<file path="config.mk">
export PLATFORM = ihp-sg13g2
export DESIGN_NAME = kd_node_sort_ctrl
export DESIGN_NICKNAME = d
export VERILOG_FILES = /design/src/rtl/kd_node_sort_ctrl.sv
export SDC_FILE = /design/constraint.sdc
export NUM_CORES = 1
export LEC_CHECK = 0
export BUFFER_PORTS_ARGS = -buffer_cell sg13g2_buf_4
export CAP_MARGIN = 20
export CORE_AREA = 24 24 189 176
export DETAILED_ROUTE_END_ITERATION = 7
export DIE_AREA = 0 0 213 200
export HOLD_SLACK_MARGIN = 0.08
export PLACE_DENSITY_LB_ADDON = 0.05
export SETUP_SLACK_MARGIN = 0.15
export SLEW_MARGIN = 30
export SYNTH_ARGS = -nofsm -noshare
export SYNTH_HDL_FRONTEND = slang
export SYNTH_SLANG_ARGS = --single-unit
</file>
<file path="constraint.sdc">
create_clock -name clk -period 3.94 [get_ports clk]
set_input_delay 0.591 -clock clk [delete_from_list [all_inputs] [get_ports clk]]
set_output_delay 0.591 -clock clk [all_outputs]
set_load 0.01 [all_outputs]
</file>
<file path="src/rtl/kd_node_sort_ctrl.sv">
// kd-tree node controller: holds one DIM-dimensional cluster center, handles
// depth/axis configuration with child-ack aggregation, an odd-even swap sort
// along the node's split axis, and the stop/ack drain. Every command output is
// registered, so a response appears the cycle after the event that caused it.
module kd_node_sort_ctrl #(
  parameter int DIM          = 2,
  parameter int COORD_W      = 16,
  parameter int DEPTH_W      = 4,
  parameter bit HAS_CHILDREN = 1'b1
) (
  input  logic                   clk,
  input  logic                   rst,
  input  logic                   alert_from_top,
  input  logic                   alert_from_left,
  input  logic                   alert_from_right,
  input  logic [2:0]             cmd_from_top,
  input  logic [2:0]             cmd_from_left,
  input  logic [2:0]             cmd_from_right,
  input  logic [DIM*COORD_W-1:0] data_from_top,
  input  logic [DIM*COORD_W-1:0] data_from_left,
  input  logic [DIM*COORD_W-1:0] data_from_right,
  output logic                   alert_to_top,
  output logic                   alert_to_left,
  output logic                   alert_to_right,
  output logic [2:0]             cmd_to_top,
  output logic [2:0]             cmd_to_left,
  output logic [2:0]             cmd_to_right,
  output logic [DIM*COORD_W-1:0] data_to_top,
  output logic [DIM*COORD_W-1:0] data_to_left,
  output logic [DIM*COORD_W-1:0] data_to_right,
  output logic                   node_stable,
  output logic [2:0]             state_o
);

  localparam int DATA_W = DIM * COORD_W;

  localparam logic [2:0] CMD_NOP        = 3'd0;
  localparam logic [2:0] CMD_LOAD       = 3'd1;
  localparam logic [2:0] CMD_CONFIG     = 3'd2;
  localparam logic [2:0] CMD_CFG_ACK    = 3'd3;
  localparam logic [2:0] CMD_SORT_START = 3'd4;
  localparam logic [2:0] CMD_SWAP       = 3'd5;
  localparam logic [2:0] CMD_SORT_STOP  = 3'd6;
  localparam logic [2:0] CMD_STOP_ACK   = 3'd7;

  localparam logic [2:0] ST_IDLE      = 3'd0;
  localparam logic [2:0] ST_CFG_WAIT  = 3'd1;
  localparam logic [2:0] ST_READY     = 3'd2;
  localparam logic [2:0] ST_SORT      = 3'd3;
  localparam logic [2:0] ST_STOP_WAIT = 3'd4;

  // Extract the coordinate selected by the split axis from a packed center.
  function automatic logic [COORD_W-1:0] key_of(input logic [DATA_W-1:0] d, input int ax);
    logic [COORD_W-1:0] k;
    k = '0;
    for (int i = 0; i < DIM; i++) begin
      k = (ax == i) ? d[i*COORD_W +: COORD_W] : k;
    end
    return k;
  endfunction

  logic [2:0]         state_r, state_nxt_s;
  logic [DATA_W-1:0]  center_r, center_nxt_s;
  logic [DEPTH_W-1:0] depth_r, depth_nxt_s;
  logic               phase_r, phase_nxt_s;
  logic               ack_left_r, ack_left_nxt_s;
  logic               ack_right_r, ack_right_nxt_s;
  logic               stable_r, stable_nxt_s;

  logic               alert_top_r, alert_top_nxt_s;
  logic [2:0]         cmd_top_r, cmd_top_nxt_s;
  logic               alert_left_r, alert_left_nxt_s;
  logic [2:0]         cmd_left_r, cmd_left_nxt_s;
  logic [DATA_W-1:0]  data_left_r, data_left_nxt_s;
  logic               alert_right_r, alert_right_nxt_s;
  logic [2:0]         cmd_right_r, cmd_right_nxt_s;
  logic [DATA_W-1:0]  data_right_r, data_right_nxt_s;

  logic [2:0]         top_cmd_s, left_cmd_s, right_cmd_s, wait_ack_s;
  logic [DEPTH_W-1:0] depth_inc_s;
  logic [COORD_W-1:0] self_key_s, left_key_s, right_key_s;
  int                 axis_s;

  assign axis_s      = int'(depth_r) % DIM;
  assign self_key_s  = key_of(center_r, axis_s);
  assign left_key_s  = key_of(data_from_left, axis_s);
  assign right_key_s = key_of(data_from_right, axis_s);
  assign depth_inc_s = data_from_top[DEPTH_W-1:0] + DEPTH_W'(1'b1);

  // Qualify incoming commands with their alert; leaves never listen to children.
  always_comb begin
    top_cmd_s   = alert_from_top ? cmd_from_top : CMD_NOP;
    left_cmd_s  = (HAS_CHILDREN && alert_from_left) ? cmd_from_left : CMD_NOP;
    right_cmd_s = (HAS_CHILDREN && alert_from_right) ? cmd_from_right : CMD_NOP;
    wait_ack_s  = (state_r == ST_CFG_WAIT) ? CMD_CFG_ACK : CMD_STOP_ACK;
  end

  // Next-state and next-output decision for the node FSM.
  always_comb begin
    state_nxt_s       = state_r;
    center_nxt_s      = center_r;
    depth_nxt_s       = depth_r;
    phase_nxt_s       = phase_r;
    ack_left_nxt_s    = ack_left_r;
    ack_right_nxt_s   = ack_right_r;
    stable_nxt_s      = stable_r;
    alert_top_nxt_s   = 1'b0;
    cmd_top_nxt_s     = CMD_NOP;
    alert_left_nxt_s  = 1'b0;
    cmd_left_nxt_s    = CMD_NOP;
    data_left_nxt_s   = '0;
    alert_right_nxt_s = 1'b0;
    cmd_right_nxt_s   = CMD_NOP;
    data_right_nxt_s  = '0;

    case (state_r)
      ST_IDLE, ST_READY: begin
        if (top_cmd_s == CMD_LOAD) begin
          center_nxt_s = data_from_top;
        end else if (top_cmd_s == CMD_CONFIG) begin
          depth_nxt_s = data_from_top[DEPTH_W-1:0];
          if (HAS_CHILDREN) begin
            alert_left_nxt_s  = 1'b1;
            cmd_left_nxt_s    = CMD_CONFIG;
            data_left_nxt_s   = DATA_W'(depth_inc_s);
            alert_right_nxt_s = 1'b1;
            cmd_right_nxt_s   = CMD_CONFIG;
            data_right_nxt_s  = DATA_W'(depth_inc_s);
            ack_left_nxt_s    = 1'b0;
            ack_right_nxt_s   = 1'b0;
            state_nxt_s       = ST_CFG_WAIT;
          end else begin
            alert_top_nxt_s = 1'b1;
            cmd_top_nxt_s   = CMD_CFG_ACK;
            state_nxt_s     = ST_READY;
          end
        end else if ((top_cmd_s == CMD_SORT_START) && (state_r == ST_READY)) begin
          if (HAS_CHILDREN) begin
            alert_left_nxt_s  = 1'b1;
            cmd_left_nxt_s    = CMD_SORT_START;
            alert_right_nxt_s = 1'b1;
            cmd_right_nxt_s   = CMD_SORT_START;
          end else begin
            alert_left_nxt_s  = 1'b0;
          end
          phase_nxt_s = 1'b0;
          state_nxt_s = ST_SORT;
        end else begin
          state_nxt_s = state_r;
        end
      end

      ST_CFG_WAIT, ST_STOP_WAIT: begin
        // Acks are sticky so the two children may answer in any order or together.
        ack_left_nxt_s  = ack_left_r | (left_cmd_s == wait_ack_s);
        ack_right_nxt_s = ack_right_r | (right_cmd_s == wait_ack_s);
        if (ack_left_nxt_s && ack_right_nxt_s) begin
          alert_top_nxt_s = 1'b1;
          cmd_top_nxt_s   = wait_ack_s;
          ack_left_nxt_s  = 1'b0;
          ack_right_nxt_s = 1'b0;
          state_nxt_s     = ST_READY;
        end else begin
          state_nxt_s = state_r;
        end
      end

      ST_SORT: begin
        phase_nxt_s = ~phase_r;
        if (top_cmd_s == CMD_SORT_STOP) begin
          // Stopping wins over any swap that would have happened this cycle.
          if (HAS_CHILDREN) begin
            alert_left_nxt_s  = 1'b1;
            cmd_left_nxt_s    = CMD_SORT_STOP;
            alert_right_nxt_s = 1'b1;
            cmd_right_nxt_s   = CMD_SORT_STOP;
            ack_left_nxt_s    = 1'b0;
            ack_right_nxt_s   = 1'b0;
            state_nxt_s       = ST_STOP_WAIT;
          end else begin
            alert_top_nxt_s = 1'b1;
            cmd_top_nxt_s   = CMD_STOP_ACK;
            state_nxt_s     = ST_READY;
          end
        end else if (phase_r) begin
          // Passive cycle: only the parent may exchange with us.
          if (top_cmd_s == CMD_SWAP) begin
            center_nxt_s = data_from_top;
            stable_nxt_s = 1'b0;
          end else begin
            stable_nxt_s = stable_r;
          end
        end else if (HAS_CHILDREN) begin
          // Active cycle: left child holds keys >= ours, right child keys <= ours.
          if (left_key_s > self_key_s) begin
            alert_left_nxt_s = 1'b1;
            cmd_left_nxt_s   = CMD_SWAP;
            data_left_nxt_s  = center_r;
            center_nxt_s     = data_from_left;
            stable_nxt_s     = 1'b0;
          end else if (right_key_s < self_key_s) begin
            alert_right_nxt_s = 1'b1;
            cmd_right_nxt_s   = CMD_SWAP;
            data_right_nxt_s  = center_r;
            center_nxt_s      = data_from_right;
            stable_nxt_s      = 1'b0;
          end else begin
            stable_nxt_s = 1'b1;
          end
        end else begin
          stable_nxt_s = 1'b1;
        end
      end

      default: begin
        state_nxt_s = ST_IDLE;
      end
    endcase
  end

  // State, center and registered link outputs; async active-low reset.
  always_ff @(posedge clk or negedge rst) begin
    if (!rst) begin
      state_r       <= ST_IDLE;
      center_r      <= '0;
      depth_r       <= '0;
      phase_r       <= 1'b0;
      ack_left_r    <= 1'b0;
      ack_right_r   <= 1'b0;
      stable_r      <= 1'b0;
      alert_top_r   <= 1'b0;
      cmd_top_r     <= CMD_NOP;
      alert_left_r  <= 1'b0;
      cmd_left_r    <= CMD_NOP;
      data_left_r   <= '0;
      alert_right_r <= 1'b0;
      cmd_right_r   <= CMD_NOP;
      data_right_r  <= '0;
    end else begin
      state_r       <= state_nxt_s;
      center_r      <= center_nxt_s;
      depth_r       <= depth_nxt_s;
      phase_r       <= phase_nxt_s;
      ack_left_r    <= ack_left_nxt_s;
      ack_right_r   <= ack_right_nxt_s;
      stable_r      <= stable_nxt_s;
      alert_top_r   <= alert_top_nxt_s;
      cmd_top_r     <= cmd_top_nxt_s;
      alert_left_r  <= alert_left_nxt_s;
      cmd_left_r    <= cmd_left_nxt_s;
      data_left_r   <= data_left_nxt_s;
      alert_right_r <= alert_right_nxt_s;
      cmd_right_r   <= cmd_right_nxt_s;
      data_right_r  <= data_right_nxt_s;
    end
  end

  assign alert_to_top   = alert_top_r;
  assign cmd_to_top     = cmd_top_r;
  assign data_to_top    = center_r;
  assign alert_to_left  = alert_left_r;
  assign cmd_to_left    = cmd_left_r;
  assign data_to_left   = data_left_r;
  assign alert_to_right = alert_right_r;
  assign cmd_to_right   = cmd_right_r;
  assign data_to_right  = data_right_r;
  assign node_stable    = stable_r;
  assign state_o        = state_r;

endmodule

</file>
## Yosys cells after proc, flatten, opt, wreduce, memory -nomap -nowiden

Index checks and enable logic that the tools add are counted.

| cells by class | value |
|---|---|
| add/subtract/negate cells | 1 |
| bitwise operators | 5 |
| muxes and demuxes | 77 |
| reduce and logical (&&, ||, !) cells | 14 |
| eq/ne operators | 23 |
| magnitude comparators | 2 |

Operators with widths:

| operator | count |
|---|---|
| 2-to-1 mux 32 bit | 13 |
| one-hot mux 32 bit (2 select lines) | 3 |
| 2-to-1 mux 16 bit | 6 |
| 2-to-1 mux 3 bit | 21 |
| zero test 32 bit | 1 |
| 2-to-1 mux 1 bit | 24 |
| > comparator 16 bit | 1 |
| < comparator 16 bit | 1 |
| inequality test 2 bit, second input constant | 8 |
| == test 3 bit, second input constant | 4 |
| one-hot mux 3 bit (2 select lines) | 2 |
| AND reduction 4 bit | 3 |
| == test 3 x 2 -> 1 bit, second input constant | 3 |
| one-hot mux 3 bit (3 select lines) | 1 |
| 2-to-1 mux 4 bit | 2 |
| == test 3 x 1 -> 1 bit, second input constant | 2 |
| == test 3 bit | 2 |
| inequality test 3 bit, second input constant | 2 |
| one-hot mux 1 bit (2 select lines) | 3 |
| one-hot mux 1 bit (3 select lines) | 2 |
| AND reduction 3 bit | 2 |
| AND reduction 5 bit | 1 |
| adder 4 x 1 -> 4 bit, second input constant | 1 |
| inequality test 4 bit, second input constant | 1 |
| other kinds (8) | 13 |

| word-level totals | value |
|---|---|
| register bits | 116 |
| logic and storage cells | 137 |
| output and inout port bits | 112 |
| input port bits | 110 |

## Logic depth before layout (Yosys ltp)

Gate-level depths: netlist of run 1.

| depth | value |
|---|---|
| depth after elaboration | 9 |
| mapped depth | 14 |
| gate-level depth less buffers | 9 |

## Least setup slack after synthesis of run 1

No wires, ideal clock.

| timing | value |
|---|---|
| kind | in2reg |
| start | input port data_from_right[15] |
| end | register center_r[14] (netlist: data_to_top[14]) |
| setup time | 0.122 ns |
| data required time | 3.818 ns |
| path slack | 1.900 ns |
| stages | 11 |
| path buffers | 2 |
| data arrival time | 1.918 ns |
| cells stage by stage | mux2_1 > xor2_1 > or4_1 > nand2b_1 > or4_1 > and3_1 > nand2b_1 > o21ai_1 > buf_8 > buf_16 > mux2_1 |

| on the way | value |
|---|---|
| longest elaborated chain between the ends | 5 |

Ends and longest elaborated chain:

| what | RTL line | text |
|---|---|---|
| start, declared | 21 | `input logic [DIM*COORD_W-1:0] data_from_right,` |
| 2-to-1 mux 16 bit (2 in a row) | 57 | `k = (ax == i) ? d[i*COORD_W +: COORD_W] : k;` |
| < comparator 16 bit | 201 | `end else if (right_key_s < self_key_s) begin` |
| inequality test 4 bit (no source line) | - |  |
| AND reduction 5 bit (no source line) | - |  |
| end signal, assigned | 241 | `center_r <= center_nxt_s;` |
| end, declared | 63 | `logic [DATA_W-1:0] center_r, center_nxt_s;` |

No other way between the ends.
A chain may end at the register's enable or synchronous reset.

## Worst setup path in the final report of run 1

| timing | value |
|---|---|
| start | register depth_r[0] |
| end | register center_r[17] (netlist: data_to_top[17]) |

| on the way | value |
|---|---|
| longest elaborated chain between the ends | 8 |
| elaborated cells on any way between the ends | 15 |
| those cells by class | order compare: 2; eq/ne: 1; mux: 10; reduce/logical: 2 |

Ends and longest elaborated chain:

| what | RTL line | text |
|---|---|---|
| start, declared | 64 | `logic [DEPTH_W-1:0] depth_r, depth_nxt_s;` |
| start signal, assigned | 242 | `depth_r <= depth_nxt_s;` |
| zero test 32 bit | 57 |  |
| 2-to-1 mux 16 bit (2 in a row) | 57 |  |
| > comparator 16 bit | 195 | `if (left_key_s > self_key_s) begin` |
| 2-to-1 mux 32 bit | 195 |  |
| 2-to-1 mux 32 bit | 185 | `end else if (phase_r) begin` |
| 2-to-1 mux 32 bit | 170 | `if (top_cmd_s == CMD_SORT_STOP) begin` |
| one-hot mux 32 bit (2 select lines) | 116 | `case (state_r)` |

Several ways; a longest one is shown, not always the timed one. The select of a mux whose other input is x is not followed.

==> metrics.yaml, run 1 <==
status: "finished, violations left"
violations: "fanout limit"
switching_pwr_w: 0.000893
num_tap_cells: 0
design.core.area_um2: 24300
worst_setup_path_startpoint: "depth_r[0]$_DFFE_PN0P_"
die-width_um: 213
synth_largest_type_area_fraction: 0.417
clk_pin_slew_worst_paths_ns: 0.03
pins_over_their_fanout_limit: 1
floorplan.die_area_um2: 42600
dominant_combinational_cell_family_by_area_after_synthesis: "simple AND/OR/NAND/NOR gates"
drt-initial-drc-count: 441
floorplan.initialDensity: 0.546
layout_commonest_cell: "sg13g2_buf_4"
metal4RoutedLength_um: 883
power.switching_fraction: 0.216
postSynthNetCount: 978
global_route.overflow_total: 0
antenna_left: 0
viasPerCell: 6.07
antennaDiodeCount: 0
place.detailed.hpwl_um: 29200
cells_along_the_critical_path: "buf_1 -> buf_1 -> buf_1 -> nand3_1 -> nand2_1 -> a21oi_1 -> nor4_1 -> a21oi_2 -> o21ai_1 -> buf_1 -> mux2_1"
crit_path_end_kind: "flop"
utilization: 0.732
post_syn_area_um2: 13300
fraction_of_the_mapped_netlist_area_in_compound_gates: 0.0536
cts.sinks: 113
worst_hold_slack_ns: 0.285
p_total_w: 0.00413
crit-reg2reg-launch: "depth_r[0]$_DFFE_PN0P_"
tightestPinTransition_ns: 0.557
finish.net_count: 1257
final.setup.tns_ns: 0
first_pass_iters: 4
metal3_length_um: 16900
pwr-share-clk: 0.410
fin_worst_skew_ns: 0.00519
number_of_global_route_vias_before_repair: 7382
p_comb_frac: 0.168
hold_path.class: "reg2reg"
postCtsSetupBuffers: 0
number_of_cells_produced_by_synthesis: 868
global_route_wire_length_before_repair_um: 53800
critPathArrivalTime_ns: 3.10
critical_path_peak_fanout: 8
startpoint_type: "flop"
detail_route.wirelength_um: 36200
layout.cell_area.non_filler_um2: 17800
synth_simple_gate_area_frac: 0.315
internal_power_w: 0.00324
grt_start_max_net_pins: 17
grt_setup_unrepaired: "no"
wl_per_cell_um: 31.2
drc_errors: 0
synth.lib_cells_used.distinct: 34
cts_buffers: 49
startpoint_of_the_most_critical_hold_path: "ack_left_r$_DFFE_PN0P_"
vias: 7042
synthDominantAreaCellType: "sg13g2_dfrbpq_1"
layout_worst_path_cycle_share: 0.723
setup_viol: 0
leakagePower_nw: 561
synth.area.mux_share: 0.0973
most_frequent_cell_on_the_critical_path: "sg13g2_buf_1"
power.share.sequential: 0.423
fmax_mhz: 351
clock_tree_from_tritoncts: "built"
clock_path_buffers: 3
floorplan.io_pins: 222
grt_antenna_before_repair: 0
gpl_congestion: 0.586
cts_hold_buf: 0
synth_warnings: 1
crit_type: "reg2reg"
h-tree-depth: 5
crit_slowest_cell: "sg13g2_o21ai_1"
io_buffers: 221
synth-xor-area-share: 0.0263
dpl_cell_area_um2: 16200
hold_viol_final: 0
globalRouteTotalUtil: 0.113
cts-resized-gates: 0
worstPathRequired_ns: 4.19
clk_root_buffer_cell: "sg13g2_buf_8"
layout_common_cells: "sg13g2_buf_4 (221), sg13g2_nor3_1 (137), sg13g2_dfrbpq_1 (113)"
maxCapViolations: 0
ir_worst_vdd_mv: 4.52
rows: 39
maxSlewHeadroom: 0.778
power_density_nw_per_um2: 233
synth-seq-area-share: 0.417
synthToLayoutAreaGrowth_pct: 34.1
period_minus_ws_final_ns: 2.85
die_y_um: 200
clkLatencyLatePin_ns: 0.37
postSynthRegisterBits: 113
wl_metal2_um: 18300
syn_area_per_cell_um2: 15.3
critPathMaxStageDelay_ns: 0.50
synth.top_cells.by_area: "sg13g2_dfrbpq_1 (42%), sg13g2_mux2_1 (9.6%), sg13g2_nor3_1 (9.4%)"
drive_gt1_frac: 0.239
finalMaxSlewViolations: 0
[critical path, delay by kind of cell (launching register included)]
family | cells | cell delay, ns
AO/OA/AOI/OAI | 3 | 0.82
multiplexers | 1 | 0.21
AND/OR/NAND/NOR | 3 | 0.58
buffers and inverters | 4 | 0.87
flip-flops | 1 | 0.25
[synth_stat cells]
cell type	instances
sg13g2_inv_1	46
sg13g2_nand3b_1	5
sg13g2_a22oi_1	8
sg13g2_nand4_1	18
sg13g2_a21oi_1	16
sg13g2_nor2_1	76
sg13g2_xor2_1	11
sg13g2_nand2b_1	45
sg13g2_nor3_1	137
sg13g2_mux2_1	70
sg13g2_nand2_1	26
sg13g2_mux2_2	1
sg13g2_a221oi_1	8
sg13g2_a21o_1	6
sg13g2_buf_1	37
sg13g2_buf_2	28
sg13g2_and4_1	2
sg13g2_nor2b_1	45
sg13g2_inv_2	2
sg13g2_nor4_2	1
sg13g2_buf_16	3
sg13g2_or2_1	4
sg13g2_nand2_2	1
sg13g2_xnor2_1	13
sg13g2_and3_1	4
sg13g2_nor4_1	43
sg13g2_a21oi_2	1
sg13g2_buf_8	6
sg13g2_buf_4	9
sg13g2_nand3_1	16
sg13g2_and2_1	33
sg13g2_or4_1	4
sg13g2_o21ai_1	30
sg13g2_dfrbpq_1	113
[through the flow]
stage                     instances  setup slack (ns)
after CTS                      1160              1.08
after global routing           1160             0.818
final                          1160              1.09
after floorplan                 868              1.90
after detailed placement       1096             0.919
after global placement         1096             0.938
[path summary, 6_finish.rpt]
| kind | endpoint | slack, ns | cells after the start |
|---|---|---|---|
| min reg2reg | ack_left_r$_DFFE_PN0P_ | 0.28 | 2 |
| max in group asynchronous | data_to_left[3]$_DFF_PN0_ | 2.46 | 5 |
| max reg2reg | data_to_top[17]$_DFFE_PN0P_ | 1.09 | 11 |
| min | ack_left_r$_DFFE_PN0P_ | 0.28 | 2 |
| max | data_to_top[17]$_DFFE_PN0P_ | 1.09 | 11 |
| min in group asynchronous | data_to_top[16]$_DFFE_PN0P_ | 0.44 | 1 |
[logic make-up (layout without fill, tap and decap cells)]
family / after synthesis / count (layout)
simple gates: 460 / 460
buf+inv: 131 / 423
flops: 113 / 113
mux: 71 / 71
compound gates: 69 / 69
xor+xnor: 24 / 24
[registers in the layout, summed over array words and instances, names as in the netlist, 2 cells and up]
| register | cells |
|---|---|
| data_to_left | 32 |
| data_to_right | 32 |
| data_to_top | 32 |
| cmd_to_right | 3 |
| state_o | 3 |
| cmd_to_left | 2 |
[area by class of cell]
class	count	area (um2)
clock inverter	15	81.6
clock buffer	49	1500
fill	1099	6490
inverter	48	265
sequential	113	5540
timing repair buffer	311	3860
multi-input combinational	624	6530
[layer usage]
layer,part of all wire,global-route usage,up-vias
Metal5,0.0040,0,-
Metal4,0.024,0.00167,8
Metal3,0.47,0.191,114
Metal2,0.51,0.269,3270
Metal1,-,-,3650
[power by group through the flow]
stage	Combinational, W	Sequential [W]	Clock (W)
detailed placement	0.000687	0.00176	0
CTS	0.000692	0.00175	0.00170
floorplan	0.000459	0.00171	0
global route	0.000749	0.00176	0.00177
finish	0.000693	0.00175	0.00169
global placement	0.000687	0.00176	0
Note: power is estimated with default switching activity, not from simulation.
==> inputs of run 2 (changes only) <==
- ABC_AREA: unset -> 1
- CORE_AREA: 24 24 189 176 -> 24 24 194 180
- DIE_AREA: 0 0 213 200 -> 0 0 218 204
- clock period: 3.94 -> 2.4 ns (I/O delays scaled with it)
==> run 2 against run 1 <==
Effect of this change:
- the run still ends with fanout limit unresolved
- maximum frequency grew 35%
- count of clock-buffer cells in the layout did not move
- final area fell by 1.7%
- global-route usage decreased by 0.31 points
- final cell count grew 11%
- die area up 4.4%
- area after synthesis shrank 6.0%
- total power grew 140%
- flip-flop and latch count unchanged
- sequential share of layout area grew 0.56 points
- synthesized cell count is 8.6% higher
- critical endpoint is now data_to_top[30]$_DFFE_PN0P_
==> metrics.yaml, run 2 <==
status: "finished, violations left"  # unchanged
violations: "fanout limit"  # unchanged
synthDominantAreaCellType: "sg13g2_dfrbpq_1"  # unchanged
utilization: 0.680  # was 0.732
worstHoldEndpoint: "data_to_top[17]$_DFFE_PN0P_"  # was ack_left_r$_DFFE_PN0P_
crit_path_end_kind: "flop"  # unchanged
period_minus_ws_final_ns: 2.11  # was 2.85 ns
cells_along_the_critical_path: "buf_1 -> o21ai_1 -> buf_1 -> nor2_1 -> nor2_1 -> nand3b_1 -> nor2_1 -> and2_1 -> nand2_1 -> nand2_1 -> nand2_1 -> nand2_1 -> nand3_1 -> buf_4 -> buf_2 -> buf_2 -> nand3_1 -> nand2_1"  # was buf_1 -> buf_1 -> buf_1 -> nand3_1 -> nand2_1 -> a21oi_1 -> nor4_1 -> a21oi_2 -> o21ai_1 -> buf_1 -> mux2_1
worst_reg_to_reg_setup_slack_ns: 0.29  # was 1.09 ns
finalMaxSlewViolations: 0  # unchanged
drt-initial-drc-count: 358  # was 441
die_y_um: 204  # was 200 um
critPathMaxStageDelay_ns: 0.27  # was 0.50 ns
clock_path_buffers: 3  # unchanged
crit-reg2reg-launch: "depth_r[0]$_DFFE_PN0P_"  # unchanged
clk_pin_slew_worst_paths_ns: 0.02  # was 0.03 ns
detail_route.wirelength_um: 36800  # was 36200 um
timing.critical_path.max_delay_family: "simple AND/OR/NAND/NOR gates"  # was buffers and inverters
h-tree-depth: 5  # unchanged
layout_commonest_cell: "sg13g2_nand2_1"  # was sg13g2_buf_4
place.detailed.hpwl_um: 30000  # was 29200 um
r2r.worst_path.cells: 18  # was 11
antenna_left: 0  # unchanged
power.switching_fraction: 0.326  # was 0.216
register_area_um2: 5540  # about the same
power.share.sequential: 0.345  # was 0.423
synth-seq-area-share: 0.444  # was 0.417
critical_path_peak_fanout: 8  # unchanged
syn_area_per_cell_um2: 13.2  # was 15.3 um2
grt_start_max_net_pins: 17  # unchanged
maxSlewHeadroom: 0.846  # was 0.778
global_route.overflow_total: 0  # unchanged
synthToLayoutAreaGrowth_pct: 40.1  # was 34.1%
pins_over_their_fanout_limit: 1  # unchanged
gpl_congestion: 0.573  # was 0.586
critPathArrivalTime_ns: 2.36  # was 3.10 ns
vias: 7224  # was 7042
maxCapViolations: 0  # unchanged
final.setup.worst_slack_ns: 0.286  # was 1.09 ns
clkLatencyLatePin_ns: 0.37  # about the same
synth_ff_type: "sg13g2_dfrbpq_1"  # unchanged
postSynthRegisterBits: 113  # unchanged
setup_viol: 0  # unchanged
hold_path_depth: 5  # was 2
cts.sinks: 113  # unchanged
ir_worst_vdd_mv: 9.85  # was 4.52 mV
wl_per_cell_um: 28.7  # was 31.2 um
die-width_um: 218  # was 213 um
globalRouteTotalUtil: 0.110  # was 0.113
most_frequent_cell_on_the_critical_path: "sg13g2_nand2_1"  # was sg13g2_buf_1
hold_viol_final: 0  # unchanged
multi_input_area_um2: 5720  # was 6530 um2
grt_antenna_before_repair: 0  # unchanged
design.core.area_um2: 25700  # was 24300 um2
power_density_nw_per_um2: 556  # was 233 nW/um2
timing.rr.end: "data_to_top[30]$_DFFE_PN0P_"  # was data_to_top[17]$_DFFE_PN0P_
post_syn_area_um2: 12500  # was 13300 um2
startpoint_of_the_most_critical_hold_path: "data_from_top[17]"  # was ack_left_r$_DFFE_PN0P_
viasPerCell: 5.63  # was 6.07
number_of_cells_produced_by_synthesis: 943  # was 868
p_comb_frac: 0.367  # was 0.168
crit_slowest_cell: "sg13g2_o21ai_1"  # unchanged
final.fill_count: 1362  # was 1099
postSynthNetCount: 1053  # was 978
clock_tree_from_tritoncts: "built"  # unchanged
num_tap_cells: 0  # unchanged
grt_setup_unrepaired: "no"  # unchanged
floorplan.initialDensity: 0.485  # was 0.546
drc_errors: 0  # unchanged
antennaDiodeCount: 0  # unchanged
synth.lib_cells_used.distinct: 30  # was 34
rows: 40  # was 39
layout_common_cells: "sg13g2_nand2_1 (310), sg13g2_buf_4 (233), sg13g2_dfrbpq_1 (112)"  # was sg13g2_buf_4 (221), sg13g2_nor3_1 (137), sg13g2_dfrbpq_1 (113)
worstPathRequired_ns: 2.65  # was 4.19 ns
placement.setup.worst_slack_ns: 0.108  # was 0.919 ns
floorplan.io_pins: 222  # unchanged
number_of_global_route_vias_before_repair: 7432  # was 7382
first_pass_iters: 5  # was 4
p_total_w: 0.00972  # was 0.00413 W
io_buffers: 221  # unchanged
tightestPinTransition_ns: 0.386  # was 0.557 ns
layout_worst_path_cycle_share: 0.881  # was 0.723
floorplan.die_area_um2: 44500  # was 42600 um2
drive_gt1_frac: 0.269  # was 0.239
leakagePower_nw: 643  # was 561 nW
switching_pwr_w: 0.00317  # was 0.000893 W
hold_path.class: "in2reg"  # was reg2reg
worstPathBufferInverterCount: 5  # was 4
cts_buffers: 49  # unchanged
finish.net_count: 1379  # was 1257
clk_root_buffer_cell: "sg13g2_buf_8"  # unchanged
crit_type: "reg2reg"  # unchanged
fin_worst_skew_ns: 0.0119  # was 0.00519 ns
synth_warnings: 1  # unchanged
yosys.cell_count.top_type: "sg13g2_nand2_1"  # was sg13g2_nor3_1
synth_largest_type_area_fraction: 0.444  # was 0.417
final.setup.tns_ns: 0  # unchanged
pwr-share-clk: 0.288  # was 0.410
global_route_wire_length_before_repair_um: 54600  # was 53800 um
internal_power_w: 0.00655  # was 0.00324 W
startpoint_type: "flop"  # unchanged
synth.top_cells.by_area: "sg13g2_dfrbpq_1 (44%), sg13g2_nand2_1 (18%), sg13g2_nor2_1 (6.1%)"  # was sg13g2_dfrbpq_1 (42%), sg13g2_mux2_1 (9.6%), sg13g2_nor3_1 (9.4%)
yosys-top-cells-count: "sg13g2_nand2_1 (313), sg13g2_dfrbpq_1 (113), sg13g2_nor2_1 (104), sg13g2_inv_1 (83), sg13g2_nand3_1 (76)"  # was sg13g2_nor3_1 (137), sg13g2_dfrbpq_1 (113), sg13g2_nor2_1 (76), sg13g2_mux2_1 (70), sg13g2_inv_1 (46)
cts_hold_buf: 0  # unchanged
fmax_mhz: 473  # was 351 MHz
==> run 2: cell count changes after synthesis, sizes merged, moves of 36 or more <==
cell,delta
nor3,-132
nor4,-41
mux2,-68
nand3,+60
inv,+36
nand2,+319
==> run 2: worst max-delay path by stage <==
| stage | start | to | slack, ns | depth (start not counted) |
|---|---|---|---|---|
| floorplan | depth_r[0]$_DFFE_PN0P_ | data_to_top[13]$_DFFE_PN0P_ | 0.66 | 18 |
| global placement | depth_r[0]$_DFFE_PN0P_ | data_to_top[18]$_DFFE_PN0P_ | 0.20 | 21 |
| CTS | depth_r[0]$_DFFE_PN0P_ | data_to_top[30]$_DFFE_PN0P_ | 0.16 | 17 |
| global route | depth_r[0]$_DFFE_PN0P_ | data_to_top[18]$_DFFE_PN0P_ | 0.14 | 21 |
| finish | depth_r[0]$_DFFE_PN0P_ | data_to_top[30]$_DFFE_PN0P_ | 0.29 | 18 |
| detailed placement | depth_r[0]$_DFFE_PN0P_ | data_to_top[5]$_DFFE_PN0P_ | 0.11 | 16 |
==> run 2: logic make-up (layout without fill, tap and decap cells) <==
group | after synthesis | after routing | share of synthesized area
AND/OR/NAND/NOR | 612 | 612 | 0.396
buffers and inverters | 142 | 481 | 0.0994
flip-flops | 113 | 113 | 0.444
AO/OA/AOI/OAI | 70 | 70 | 0.0522
XOR/XNOR | 3 | 3 | 0.00349
multiplexers | 3 | 3 | 0.00437
==> run 2: per-layer routing <==
layer / part of all wire / vias to the layer above / GRT usage / routed length [um]
Metal5: 0.00076 / - / 0 / 28
Metal3: 0.48 / 153 / 0.191 / 17800
Metal4: 0.024 / 4 / 0 / 867
Metal2: 0.49 / 3335 / 0.256 / 18100
Metal1: - / 3732 / - / -
==> run 2: area by class of cell <==
type / instances / area share
multi-input cells: 688 / 0.328
flip-flops and latches: 113 / 0.317
repair buffers: 333 / 0.238
clock buffers: 49 / 0.0861
inverters: 84 / 0.0265
clock inverters: 15 / 0.00467
==> run 2: per-stage QoR <==
step | area, um2 | std cells | hold slack, ns
detailed placement | 15700 | 1208 | 0.282
finish | 17500 | 1282 | 0.239
global route | 17500 | 1282 | 0.225
floorplan | 12500 | 943 | 0.268
CTS | 17300 | 1273 | 0.215
global placement | 15700 | 1208 | 0.279
==> run 2: worst reg2reg max path, stage delays in order (launching register included) <==
cell             delay, ns
sg13g2_dfrbpq_2       0.20
sg13g2_buf_1          0.15
sg13g2_o21ai_1        0.27
sg13g2_buf_1          0.14
sg13g2_nor2_1         0.05
sg13g2_nor2_1         0.07
sg13g2_nand3b_1       0.09
sg13g2_nor2_1         0.09
sg13g2_and2_1         0.11
sg13g2_nand2_1        0.05
sg13g2_nand2_1        0.04
sg13g2_nand2_1        0.07
sg13g2_nand2_1        0.07
sg13g2_nand3_1        0.14
sg13g2_buf_4          0.15
sg13g2_buf_2          0.11
sg13g2_buf_2          0.11
sg13g2_nand3_1        0.05
sg13g2_nand2_1        0.05
==> run 2: what timing repair did <==
action	CTS	global route
setup buffers	1	9
gates resized for setup	1	31
pin swaps	0	3
gates cloned	0	0
setup endpoints to repair	19	81
==> run 2: power by group through the flow <==
stage	Sequential (W)	Clock, W	Combinational (W)
finish	0.00335	0.00280	0.00357
global route	0.00339	0.00293	0.00396
CTS	0.00335	0.00282	0.00342
detailed placement	0.00337	0	0.00339
global placement	0.00337	0	0.00336
floorplan	0.00336	0	0.00227
==> inputs of run 3 (changes only) <==
- CORE_AREA: 24 24 194 180 -> 24 24 185 188
- DIE_AREA: 0 0 218 204 -> 0 0 209 212
==> run 3 against run 2 <==
Effect of this change:
- largest cell class unchanged
- maximum frequency rose by 2.1%
- critical path depth rose by 2
- highest routed layer is now Metal4
- flip-flop and latch count did not move
- the run still ends with fanout limit unresolved
- largest power group unchanged
- utilization rose by 0.86 points
- clock skew rose by 0.0087 ns
==> metrics.yaml, run 3 (synthesis results as in run 2) <==
startpoint_type: "flop"  # unchanged
worstPathRequired_ns: 2.65  # about the same
die-width_um: 209  # was 218 um
floorplan.die_area_um2: 44300  # was 44500 um2
cts_hold_buf: 0  # unchanged
clk_root_buffer_cell: "sg13g2_buf_8"  # unchanged
rows: 42  # was 40
num_tap_cells: 0  # unchanged
layout_commonest_cell: "sg13g2_nand2_1"  # unchanged
wl_per_cell_um: 28.4  # was 28.7 um
layout_worst_path_cycle_share: 0.863  # was 0.881
h-tree-depth: 5  # unchanged
grt_start_max_net_pins: 17  # unchanged
most_frequent_cell_on_the_critical_path: "sg13g2_nand2_1"  # unchanged
clock_path_buffers: 3  # unchanged
drc_errors: 0  # unchanged
fin_worst_skew_ns: 0.0206  # was 0.0119 ns
grt_setup_unrepaired: "yes"  # was no
hold_viol_final: 0  # unchanged
ir_worst_vdd_mv: 13.4  # was 9.85 mV
floorplan.initialDensity: 0.488  # was 0.485
cts_buffers: 49  # unchanged
first_pass_iters: 5  # unchanged
crit_type: "reg2reg"  # unchanged
power_density_nw_per_um2: 556  # about the same
crit_slowest_cell: "sg13g2_dfrbpq_2"  # was sg13g2_o21ai_1
cts.sinks: 113  # unchanged
layout.cell_area.non_filler_um2: 17600  # was 17500 um2
globalRouteTotalUtil: 0.107  # was 0.110
dpl_cell_area_um2: 15700  # about the same
final.setup.tns_ns: 0  # unchanged
timing.critical_path.max_delay_family: "simple AND/OR/NAND/NOR gates"  # unchanged
leakagePower_nw: 637  # was 643 nW
hold_path.class: "in2async"  # was in2reg
layout_common_cells: "sg13g2_nand2_1 (309), sg13g2_buf_4 (235), sg13g2_dfrbpq_1 (112)"  # was sg13g2_nand2_1 (310), sg13g2_buf_4 (233), sg13g2_dfrbpq_1 (112)
drt-initial-drc-count: 304  # was 358
utilization: 0.688  # was 0.680
global_route.overflow_total: 0  # unchanged
r2r.worst_path.cells: 20  # was 18
finish.net_count: 1379  # unchanged
antenna_left: 0  # unchanged
maxSlewHeadroom: 0.843  # was 0.846
fmax_mhz: 483  # was 473 MHz
clock_tree_from_tritoncts: "built"  # unchanged
setup_viol: 0  # unchanged
design.core.area_um2: 25500  # was 25700 um2
clkLatencyLatePin_ns: 0.38  # was 0.37 ns
cells_along_the_critical_path: "buf_8 -> buf_1 -> buf_4 -> o21ai_1 -> nand2_1 -> nand2_1 -> nor2_1 -> nor2b_2 -> nand2_1 -> nand2_1 -> nand2_1 -> nand2_2 -> buf_4 -> buf_4 -> nand4_1 -> nand2_1 -> nand2_1 -> nand2_1 -> nand3_1 -> nand2_1"  # was buf_1 -> o21ai_1 -> buf_1 -> nor2_1 -> nor2_1 -> nand3b_1 -> nor2_1 -> and2_1 -> nand2_1 -> nand2_1 -> nand2_1 -> nand2_1 -> nand3_1 -> buf_4 -> buf_2 -> buf_2 -> nand3_1 -> nand2_1
critical_path_peak_fanout: 8  # unchanged
gpl_congestion: 0.562  # was 0.573
grt_antenna_before_repair: 0  # unchanged
die_y_um: 212  # was 204 um
clk_pin_slew_worst_paths_ns: 0.03  # was 0.02 ns
finalMaxSlewViolations: 0  # unchanged
synthToLayoutAreaGrowth_pct: 41.0  # was 40.1%
fin_cells: 1282  # unchanged
crit-reg2reg-launch: "depth_r[0]$_DFFE_PN0P_"  # unchanged
period_minus_ws_final_ns: 2.07  # was 2.11 ns
status: "finished, violations left"  # unchanged
floorplan.io_pins: 222  # unchanged
timing.rr.end: "data_to_top[11]$_DFFE_PN0P_"  # was data_to_top[30]$_DFFE_PN0P_
number_of_global_route_vias_before_repair: 7217  # was 7432
crit_path_end_kind: "flop"  # unchanged
drive_gt1_frac: 0.275  # was 0.269
maxCapViolations: 0  # unchanged
antennaDiodeCount: 0  # unchanged
place_inst: 1212  # was 1208
worst_reg_to_reg_setup_slack_ns: 0.33  # was 0.29 ns
critPathMaxStageDelay_ns: 0.24  # was 0.27 ns
tightestPinTransition_ns: 0.394  # was 0.386 ns
place.detailed.hpwl_um: 29900  # was 30000 um
critPathArrivalTime_ns: 2.32  # was 2.36 ns
io_buffers: 221  # unchanged
vias: 7120  # was 7224
violations: "fanout limit"  # unchanged
final.fill_count: 1297  # was 1362
worstPathBufferInverterCount: 5  # unchanged
path_depth: 20  # was 18
detail_route.wirelength_um: 36300  # was 36800 um
viasPerCell: 5.55  # was 5.63
global_route_wire_length_before_repair_um: 53500  # was 54600 um
pins_over_their_fanout_limit: 1  # unchanged
-- run 3: layout make-up --
class / count / area (um2) / area share
Multi-Input combinational cell: 688 / 5720 / 0.326
Sequential cell: 113 / 5540 / 0.315
Clock inverter: 15 / 81.6 / 0.00465
Timing Repair Buffer: 333 / 4270 / 0.243
Inverter: 84 / 463 / 0.0263
Clock buffer: 49 / 1500 / 0.0856
-- run 3: metrics by stage --
step | hold slack, ns | worst slack [ns] | power [W]
5_1_grt | 0.124 | 0.129 | 0.0103
4_1_cts | 0.189 | 0.158 | 0.00962
3_5_place_dp | 0.281 | 0.0361 | 0.00679
3_3_place_gp | 0.279 | 0.0658 | 0.00675
2_1_floorplan | 0.268 | 0.659 | 0.00563
6_report | 0.179 | 0.329 | 0.00978
-- run 3: timing repair --
item	in CTS	in global routing
setup endpoints to repair	30	92
gates resized for setup	7	40
hold endpoints to repair	0	0
setup buffers	2	4
pin swaps	1	9
-- run 3: metal layers --
layer	track usage	vias up	wire, um
Metal5	0	-	0
Metal4	0.00365	0	1290
Metal3	0.185	177	17400
Metal2	0.247	3207	17700
Metal1	-	3736	-
-- run 3: worst max-delay path by stage --
stage                                       from                     endpoint  slack [ns]
after floorplan           depth_r[0]$_DFFE_PN0P_  data_to_top[13]$_DFFE_PN0P_        0.66
after global placement    depth_r[0]$_DFFE_PN0P_  data_to_top[11]$_DFFE_PN0P_        0.07
after detailed placement  depth_r[0]$_DFFE_PN0P_  data_to_top[11]$_DFFE_PN0P_        0.04
after CTS                 depth_r[0]$_DFFE_PN0P_  data_to_top[28]$_DFFE_PN0P_        0.16
after global routing      depth_r[0]$_DFFE_PN0P_  data_to_top[28]$_DFFE_PN0P_        0.13
final                     depth_r[0]$_DFFE_PN0P_  data_to_top[11]$_DFFE_PN0P_        0.33
-- run 3: report_power, final --
group | internal (W) | switching (W)
Sequential | 0.00310 | 0.000252
Combinational | 0.00154 | 0.00210
Clock | 0.00199 | 0.000791
-- run 3: worst register-to-register path, stage delays in order, from the launching register on --
cell             delay, ns
sg13g2_dfrbpq_2       0.24
sg13g2_buf_8          0.11
sg13g2_buf_1          0.10
sg13g2_buf_4          0.12
sg13g2_o21ai_1        0.09
sg13g2_nand2_1        0.05
sg13g2_nand2_1        0.07
sg13g2_nor2_1         0.07
sg13g2_nor2b_2        0.14
sg13g2_nand2_1        0.07
sg13g2_nand2_1        0.04
sg13g2_nand2_1        0.06
sg13g2_nand2_2        0.07
sg13g2_buf_4          0.13
sg13g2_buf_4          0.12
sg13g2_nand4_1        0.14
sg13g2_nand2_1        0.08
sg13g2_nand2_1        0.08
sg13g2_nand2_1        0.04
sg13g2_nand3_1        0.08
sg13g2_nand2_1        0.04
